## config.mk

```make
export PLATFORM = ihp-sg13g2
export DESIGN_NAME = pulse_seq
export DESIGN_NICKNAME = d
export VERILOG_FILES = /design/src/rtl/pulse_seq_pkg.sv /design/src/rtl/pulse_seq_timer.sv /design/src/rtl/pulse_seq.sv
export SDC_FILE = /design/constraint.sdc
export NUM_CORES = 1
export LEC_CHECK = 0
export BUFFER_PORTS_ARGS = -buffer_cell sg13g2_buf_2
export CAP_MARGIN = 20
export CELL_PAD_IN_SITES_DETAIL_PLACEMENT = 1
export CELL_PAD_IN_SITES_GLOBAL_PLACEMENT = 1
export CORE_AREA = 22 22 147 150
export CTS_CLUSTER_SIZE = 6
export DETAILED_ROUTE_END_ITERATION = 8
export DIE_AREA = 0 0 169 172
export PLACE_DENSITY_LB_ADDON = 0.1
export SKIP_CTS_REPAIR_TIMING = 1
export SLEW_MARGIN = 20
export SYNTH_ARGS = -nofsm -noshare
export SYNTH_HDL_FRONTEND = slang
export SYNTH_SLANG_ARGS = --single-unit
```

## constraint.sdc

```tcl
create_clock -name clk -period 1.75 [get_ports clk]
set_input_delay 0.175 -clock clk [delete_from_list [all_inputs] [get_ports clk]]
set_output_delay 0.175 -clock clk [all_outputs]
set_load 0.01 [all_outputs]
```

## src/rtl/pulse_seq_pkg.sv

```systemverilog
// -----------------------------------------------------------------------------
// pulse_seq_pkg
// Shared types and constants for the pulse-train sequencer.
//   state_t     : FSM states of pulse_seq (IDLE, DELAY, PULSE, GAP)
//   DEF_*_W     : default field widths for the configuration inputs
//   max3()      : width of the shared timer (widest of the three timer fields)
// -----------------------------------------------------------------------------
package pulse_seq_pkg;

   typedef enum logic [1:0] {
      IDLE  = 2'd0,
      DELAY = 2'd1,
      PULSE = 2'd2,
      GAP   = 2'd3
   } state_t;

   localparam int DEF_WIDTH_W = 8;
   localparam int DEF_COUNT_W = 8;
   localparam int DEF_SPACE_W = 16;
   localparam int DEF_DELAY_W = 16;

   function automatic int max3(input int a, input int b, input int c);
      int m;
      m = (a > b) ? a : b;
      m = (m > c) ? m : c;
      return m;
   endfunction

endpackage

```

## src/rtl/pulse_seq_timer.sv

```systemverilog
// -----------------------------------------------------------------------------
// pulse_seq_timer
// Loadable down-counter shared by the DELAY, PULSE and GAP phases.
// The owner loads (length - 1) on entry to a phase and leaves the phase in
// the cycle where zero_o is high, so a phase lasts exactly "length" cycles.
// The counter saturates at zero and never wraps.
// Ports:
//   clk        in   system clock
//   rst        in   synchronous active-high reset (count -> 0)
//   i_load     in   load i_load_val on the next edge (wins over i_dec)
//   i_dec      in   decrement by one on the next edge while non-zero
//   i_load_val in   CNT_W value to load
//   o_zero     out  count is zero
// -----------------------------------------------------------------------------
module pulse_seq_timer #(
   parameter int CNT_W = 16
) (
   input  logic             clk,
   input  logic             rst,
   input  logic             i_load,
   input  logic             i_dec,
   input  logic [CNT_W-1:0] i_load_val,
   output logic             o_zero
);

   logic [CNT_W-1:0] r_count;

   always_ff @(posedge clk) begin
      if (rst) begin
         r_count <= '0;
      end else if (i_load) begin
         r_count <= i_load_val;
      end else if (i_dec && !o_zero) begin
         r_count <= r_count - CNT_W'(1);
      end
   end

   assign o_zero = (r_count == '0);

endmodule

```

## src/rtl/pulse_seq.sv

```systemverilog
// -----------------------------------------------------------------------------
// pulse_seq
// Generates a train of N pulses, each W cycles active, separated by S
// inactive cycles, starting D cycles after a start request is accepted.
// D, W, N, S and the polarity are captured when the request is accepted, so
// the inputs may be rewritten while a train is running.
// Optional feature: define PULSE_SEQ_ABORT_EN to add abort_i, which returns a
// running train to IDLE on the next edge without a done_o strobe.
// Ports:
//   clk              in   system clock
//   rst              in   synchronous active-high reset
//   en               in   start request (taken when ready_o=1)
//   abort_i          in   (PULSE_SEQ_ABORT_EN only) abandon the current train
//   delay_i          in   cycles from acceptance to first pulse (D)
//   pulse_width_i    in   active cycles per pulse (W)
//   num_pulses_i     in   pulses per train (N)
//   pulse_spacing_i  in   inactive cycles between pulses (S)
//   invert_i         in   1 = active-low output
//   pulse_o          out  registered pulse output
//   ready_o          out  idle, start request can be taken
//   done_o           out  one-cycle strobe when a train completes
// -----------------------------------------------------------------------------
module pulse_seq
   import pulse_seq_pkg::*;
#(
   parameter int WIDTH_W = DEF_WIDTH_W,
   parameter int COUNT_W = DEF_COUNT_W,
   parameter int SPACE_W = DEF_SPACE_W,
   parameter int DELAY_W = DEF_DELAY_W
) (
   input  logic               clk,
   input  logic               rst,
   input  logic               en,
`ifdef PULSE_SEQ_ABORT_EN
   input  logic               abort_i,
`endif
   input  logic [DELAY_W-1:0] delay_i,
   input  logic [WIDTH_W-1:0] pulse_width_i,
   input  logic [COUNT_W-1:0] num_pulses_i,
   input  logic [SPACE_W-1:0] pulse_spacing_i,
   input  logic               invert_i,
   output logic               pulse_o,
   output logic               ready_o,
   output logic               done_o
);

   localparam int TMR_W = max3(WIDTH_W, SPACE_W, DELAY_W);

   state_t             r_state;
   logic [WIDTH_W-1:0] r_width;
   logic [SPACE_W-1:0] r_space;
   logic [COUNT_W-1:0] r_cnt;     // pulses still to be emitted, current one included
   logic               r_inv;
   logic               r_pulse;
   logic               r_done;

   state_t             w_state_next;
   logic [COUNT_W-1:0] w_cnt_next;
   logic               w_tmr_load;
   logic [TMR_W-1:0]   w_tmr_val;
   logic               w_tmr_zero;
   logic               w_active_next;
   logic               w_done_next;
   logic               w_latch;
   logic               w_inv_next;

   pulse_seq_timer #(
      .CNT_W (TMR_W)
   ) u_timer (
      .clk        (clk),
      .rst        (rst),
      .i_load     (w_tmr_load),
      .i_dec      (r_state != IDLE),
      .i_load_val (w_tmr_val),
      .o_zero     (w_tmr_zero)
   );

   always_comb begin
      w_state_next  = r_state;
      w_cnt_next    = r_cnt;
      w_tmr_load    = 1'b0;
      w_tmr_val     = '0;
      w_active_next = 1'b0;
      w_done_next   = 1'b0;
      w_latch       = 1'b0;

      case (r_state)
         IDLE: begin
            if (en) begin
               w_latch    = 1'b1;
               w_cnt_next = num_pulses_i;
               if (num_pulses_i == '0 || pulse_width_i == '0) begin
                  // Empty train: finish immediately, stay idle.
                  w_done_next = 1'b1;
               end else if (delay_i == '0) begin
                  w_state_next  = PULSE;
                  w_tmr_load    = 1'b1;
                  w_tmr_val     = TMR_W'(pulse_width_i) - TMR_W'(1);
                  w_active_next = 1'b1;
               end else begin
                  w_state_next = DELAY;
                  w_tmr_load   = 1'b1;
                  w_tmr_val    = TMR_W'(delay_i) - TMR_W'(1);
               end
            end
         end

         DELAY: begin
            if (w_tmr_zero) begin
               w_state_next  = PULSE;
               w_tmr_load    = 1'b1;
               w_tmr_val     = TMR_W'(r_width) - TMR_W'(1);
               w_active_next = 1'b1;
            end
         end

         PULSE: begin
            if (w_tmr_zero) begin
               if (r_cnt == COUNT_W'(1)) begin
                  // Last pulse: no trailing gap.
                  w_state_next = IDLE;
                  w_done_next  = 1'b1;
               end else begin
                  w_cnt_next = r_cnt - COUNT_W'(1);
                  w_tmr_load = 1'b1;
                  if (r_space == '0) begin
                     // Zero spacing: pulses run back to back as one active period.
                     w_tmr_val     = TMR_W'(r_width) - TMR_W'(1);
                     w_active_next = 1'b1;
                  end else begin
                     w_state_next = GAP;
                     w_tmr_val    = TMR_W'(r_space) - TMR_W'(1);
                  end
               end
            end else begin
               w_active_next = 1'b1;
            end
         end

         GAP: begin
            if (w_tmr_zero) begin
               w_state_next  = PULSE;
               w_tmr_load    = 1'b1;
               w_tmr_val     = TMR_W'(r_width) - TMR_W'(1);
               w_active_next = 1'b1;
            end
         end

         default: begin
            w_state_next = IDLE;
         end
      endcase

`ifdef PULSE_SEQ_ABORT_EN
      // Abort only matters while busy; en is never taken outside IDLE anyway.
      if (abort_i && r_state != IDLE) begin
         w_state_next  = IDLE;
         w_tmr_load    = 1'b0;
         w_active_next = 1'b0;
         w_done_next   = 1'b0;
         w_cnt_next    = r_cnt;
      end
`endif
   end

   // Polarity takes effect together with the train that latched it.
   assign w_inv_next = w_latch ? invert_i : r_inv;

   always_ff @(posedge clk) begin
      if (rst) begin
         r_state <= IDLE;
         r_width <= '0;
         r_space <= '0;
         r_cnt   <= '0;
         r_inv   <= 1'b0;
         r_pulse <= 1'b0;
         r_done  <= 1'b0;
      end else begin
         r_state <= w_state_next;
         r_cnt   <= w_cnt_next;
         r_inv   <= w_inv_next;
         r_pulse <= w_active_next ^ w_inv_next;
         r_done  <= w_done_next;
         if (w_latch) begin
            r_width <= pulse_width_i;
            r_space <= pulse_spacing_i;
         end
      end
   end

   assign pulse_o = r_pulse;
   assign ready_o = (r_state == IDLE);
   assign done_o  = r_done;

endmodule

```

Word level (Yosys, flattened, before mapping):

Cells that the tools add are included.

* bits of input ports: 52
* register bits after elaboration: 53
* output and inout bits: 3
* logic and storage cells: 83

* reduce and logical (&&, ||, !) cells: 15
* add/subtract/negate cells: 6
* eq/ne operators: 10
* bitwise logic cells: 1
* mux-type cells: 43

Operator list (count)
* $mux W16: 9
* $logic_not A16 Y1: 3
* $pmux W16 S3: 1
* $sub A16 B1 Y16 const B: 3
* $mux W8: 3
* $mux W1: 18
* $sub A8 B1 Y9 const B: 2
* $logic_not A8 Y1: 2
* $pmux W8 S2: 1
* $mux W2: 7
* $eq A8 B1 Y1 const B: 1
* $sub A8 B1 Y8 const B: 1
* $ne A2 B2 Y1 const B: 3
* $pmux W1 S3: 2
* $pmux W2 S3: 1
* $reduce_bool A2 Y1: 3
* $reduce_and A5 Y1: 1
* $eq A2 B2 Y1 const B: 2
* $ne A2 B1 Y1 const B: 2
* $reduce_and A4 Y1: 1
* $ne A3 B3 Y1 const B: 1
* $eq A2 B1 Y1 const B: 1
* $logic_not A2 Y1: 1
* $pmux W1 S2: 1
* 5 further kinds: 5

Depth between registers and ports, before layout:

* depth in word-level cells: 6
* depth in mapped cells: 10
* mapped depth without buffers: 7

By module:

Synthesis repeated with hierarchy kept, for this count alone.

* cell total of the unflattened synthesis: 573
* area, all modules: 7798.2 sq um

By module, submodules not included
* pulse_seq: cells an instance 435, area each 5762.4 sq um, sequential area each 1812.6 sq um, instances 1
* pulse_seq_timer: cells an instance 138, area each 2035.8 sq um, sequential area each 783.8 sq um, instances 1

Worst setup path before layout:

No wires, ideal clock.

* path kind: reg-to-reg
* from: register u_timer.r_count[0]
* to: register r_cnt[7]
* path buffers: 3
* setup time: 0.138 ns
* cell stages (with the launch flop): 10
* data required time: 1.612 ns
* period minus slack after synthesis: 1.481 ns
* path slack: 0.269 ns
* arrival time: 1.343 ns
* cells stage by stage: dfrbpq_1 nor4_2 nand4_1 or2_1 buf_4 a22oi_1 buf_2 buf_8 o21ai_1 a221oi_1

* word-level cells in the longest chain between the ends: 3

Ends and longest elaborated chain
* start: declaration: line pulse_seq_timer.sv:26 `logic [CNT_W-1:0] r_count;`
* start signal: assignment: line pulse_seq_timer.sv:32 `r_count <= i_load_val;`
* start signal: assignment: line pulse_seq_timer.sv:34 `r_count <= r_count - CNT_W'(1);`
* $logic_not A16 Y1: line pulse_seq_timer.sv:38 `assign o_zero = (r_count == '0);`
* $ne A2 B1 Y1 (no line)
* $reduce_and A4 Y1 (no line)
* end signal: assignment: line pulse_seq.sv:180 `r_cnt <= w_cnt_next;`
* end: declaration: line pulse_seq.sv:52 `logic [COUNT_W-1:0] r_cnt;`

Every way passes these cells.
A chain may end at the register's enable or synchronous reset.

Worst setup path in the final report:

* from: register u_timer.r_count[11]
* to: register u_timer.r_count[10]

* word-level cells in the longest chain between the ends: 4

Ends and longest elaborated chain
* $logic_not A16 Y1 *: line pulse_seq_timer.sv:38
* $mux W16, or another cell as far along: line pulse_seq.sv:118 `if (w_tmr_zero) begin`
* $pmux W16 S3, or another cell as far along: line pulse_seq.sv:87 `case (r_state)`
* $mux W16 or $reduce_bool A2 Y1 (tied branches)

Mark *: on every way between the ends. The rest lies on a longest branch, timed or not.

==> impl_metrics.py <==
metrics = {
    "critical_path": {
        "critPathKind": "reg -> reg",
        "worst_r2r_path_depth": 11,
        "critical_path_depth": 11,
        "worst-path-buf-inv": 4,
        "critPathMaxFanout": 4,
        "worst-endpoint-arrival_ns": 1.74,
        "cp.required_ns": 1.85,
        "endpoint_kind": "flop",
        "start_kind": "flop",
        "critical_path.top_delay_family": "simple AND/OR/NAND/NOR gates",
        "crit_path_top_delay_cell": "dfrbpq_1",
        "crit_chain": "nor4_1 > buf_2 > nand4_1 > buf_2 > or2_1 > buf_1 > nor2_1 > nor2_1 > buf_1 > a221oi_1 > a221oi_1",
        "critPathMaxStageDelay_ns": 0.19,
    },
    "logic_synthesis": {
        "synthFlopType": "dfrbpq_1",
        "syn_area_per_cell_um2": 13.98,
        "yosysWarnings": 1,
        "yosys.area_share.simple_pct": 26.54,
        "yosysTopAreaCellShare_pct": 38.13,
        "synth_comb_area_leader": "simple AND/OR/NAND/NOR gates",
        "synth_mux_area_share_pct": 1.332,
        "yosysMostFrequentCell": "nand2_1",
        "synth_compound_area_share_pct": 19.87,
        "postSynthCellCount": 487,
        "seq_area_frac_synth_pct": 38.13,
        "synth_seq_cells": 53,
        "post_synth_num_cell_types": 34,
        "synth_area_leaders": "dfrbpq_1 (38%), nand2_1 (7.4%), a221oi_1 (6.8%), a21oi_1 (5.5%), xnor2_1 (4.7%)",
        "yosysTopAreaCell": "dfrbpq_1",
        "syn_area_mm2": 0.006809,
        "yosys-top-cells-count": "nand2_1 (69), dfrbpq_1 (53), a21oi_1 (41)",
        "synthXorXnorAreaFrac_pct": 7.248,
    },
    "floorplanning": {
        "ios": 55,
        "n_tap_cell": 0,
        "rows": 33,
        "die_height_um": 172,
        "start_util_pct": 43.74,
        "die_area_mm2": 0.02907,
        "coreArea_mm2": 0.01557,
        "fp.dieW_um": 169,
    },
    "finish": {
        "drive_gt1_share_pct": 13.31,
        "final_util_pct": 51.69,
        "diodes": 0,
        "layout.cells.non_filler": 631,
        "stdcell_area_mm2": 0.008047,
        "area_growth_pct": 18.17,
        "nets": 682,
    },
    "clock_network": {
        "clk_path_buf_depth": 2,
        "cts_tree": "built",
        "clk_pin_slew_worst_paths_ns": 0.06,
        "cts_sinks": 53,
        "h-tree-depth": 3,
        "clkLatencyLatePin_ns": 0.24,
        "clock_tree.root_cell": "buf_4",
        "numCtsBuffers": 9,
    },
    "global_routing": {
        "grt_max_degree": 9,
        "antenna_found_initial": 0,
        "overflow": 0,
        "grt_pass1_wl_um": 25910,
        "track_usage_pct": 7.813,
        "grt_pass1_vias": 4115,
    },
    "sta": {
        "fanout_violations": 0,
        "post-route-min-period_ns": 1.639,
        "tns_ns": 0,
        "worst_pin_slew_ns": 0.3215,
        "finClkSkew_ns": 0.01373,
        "setup_violations": 0,
        "final_max_slew_viol_count": 0,
        "rsz0062_at_grt": "true",
        "fmax_mhz": 610.1,
        "hold_violations": 0,
        "finalCritPeriodShare_pct": 93.66,
        "relSlewSlack_pct": 87.18,
    },
    "power": {
        "fin_total_pwr_w": 0.005132,
        "combPwrFrac_pct": 45.8,
        "powerDensity_mw_per_mm2": 637.7,
        "ir_drop_mv": 8.000,
        "power.leakage_nw": 432.0,
        "clock_power_share_pct": 9.4,
        "p_int_w": 0.003266,
        "seqPwrFrac_pct": 44.8,
        "p_sw_share_pct": 36.34,
        "net-switching-power_w": 0.001865,
    },
    "placement": {
        "dp_hpwl_um": 13780,
        "port_buffers": 54,
        "dp_cells": 618,
        "dpl_cell_area_mm2": 0.007855,
        "place.gp.congestion": 0.5076,
    },
    "routing": {
        "firstDrtPassIters": 4,
        "drc_errors": 0,
        "drt-total-wl_um": 16480,
        "drt_iter0_markers": 202,
        "routed_via_density": 6.051,
        "wl_per_cell_um": 26.12,
        "ant_nets": 0,
        "via_count": 3818,
    },
    "run": {
        "maxCapViolations": 0,
    },
    "status": {
        "status": "completed",
    },
    "worst_hold_path": {
        "min_path_type": "in -> reg",
        "hold_depth": 3,
    },
}
[worst paths after layout]
check        slack, ns                start                  end
max               0.11  u_timer.r_count[11]  u_timer.r_count[10]
min reg2reg       0.31           r_space[3]           r_space[3]
min               0.10  pulse_spacing_i[12]          r_space[12]
max reg2reg       0.11  u_timer.r_count[11]  u_timer.r_count[10]
[power groups by stage]
stage               logic, W  clock network [W]  registers [W]
finish               0.00235           0.000484        0.00230
global route         0.00263           0.000541        0.00232
CTS                  0.00231           0.000503        0.00230
detailed placement   0.00230                  0        0.00233
global placement     0.00226                  0        0.00231
floorplan            0.00169                  0        0.00227
[worst reg2reg max path: stages (launching register included)]
cell      delay (ns)
dfrbpq_1        0.19
nor4_1          0.17
buf_2           0.13
nand4_1         0.12
buf_2           0.12
or2_1           0.16
buf_1           0.09
nor2_1          0.07
nor2_1          0.07
buf_1           0.11
a221oi_1        0.17
a221oi_1        0.11
[state kept, by name (all words and copies together) (netlist names)]
| name | flops |
|---|---|
| r_space | 16 |
| u_timer.r_count | 16 |
| r_cnt | 8 |
| r_width | 8 |
| r_state | 2 |
| done_o | 1 |
| pulse_o | 1 |
| r_inv | 1 |
[stage by stage]
| step | setup slack [ns] | hold WS, ns |
|---|---|---|
| after global placement | 0.1295 | 0.3026 |
| after global routing | -0.009197 | 0.08914 |
| after CTS | 0.1015 | 0.09590 |
| after detailed placement | 0.1240 | 0.3062 |
| final | 0.1109 | 0.1047 |
| after floorplan | 0.2686 | 0.2808 |
[layout make-up]
| type | count | area (um2) |
|---|---|---|
| flip-flops and latches | 53 | 2596 |
| fillers | 1167 | 7521 |
| inverters | 24 | 130.6 |
| multi-input cells | 370 | 3781 |
| clock buffers | 9 | 130.6 |
| clock inverters | 3 | 16.33 |
| repair buffers | 119 | 1007 |
| tie cells | 53 | 384.7 |
[metal layers]
metal   track usage [%]  wire (um)  vias to the layer above
Metal1                -          -                     1993
Metal2            19.74       8960                     1752
Metal3            12.31       7121                       73
Metal4           0.1753        400                        0
Metal5                0          0                        -
[kinds of logic after synthesis]
group	Yosys count
compound gates	125
xor+xnor	34
buf+inv	63
flops	53
mux	5
other cells	1
simple gates	206
[cells in the final DEF, fill, tap and decap left out, types with 2 or more instances in the layout]
cell type  count
mux2_1         5
a21o_1         4
nor2_1        38
nand4_1        3
nor3_1        17
nand2b_1      14
xnor2_1       22
buf_1         54
a221oi_1      32
tiehi         53
dfrbpq_1      53
nand3_1        9
nor2b_1       10
nor3_2         4
or3_1          4
buf_2         62
a21oi_1       41
o21ai_1       33
buf_4         11
nor2_2         2
a22oi_1       14
inv_1         27
or2_1          5
or4_1          7
and2_1         5
nor4_1        12
nand2_1       69
and4_1         2
nor4_2         3
xor2_1        12
No activity file was read; power rests on OpenSTA's default activity.
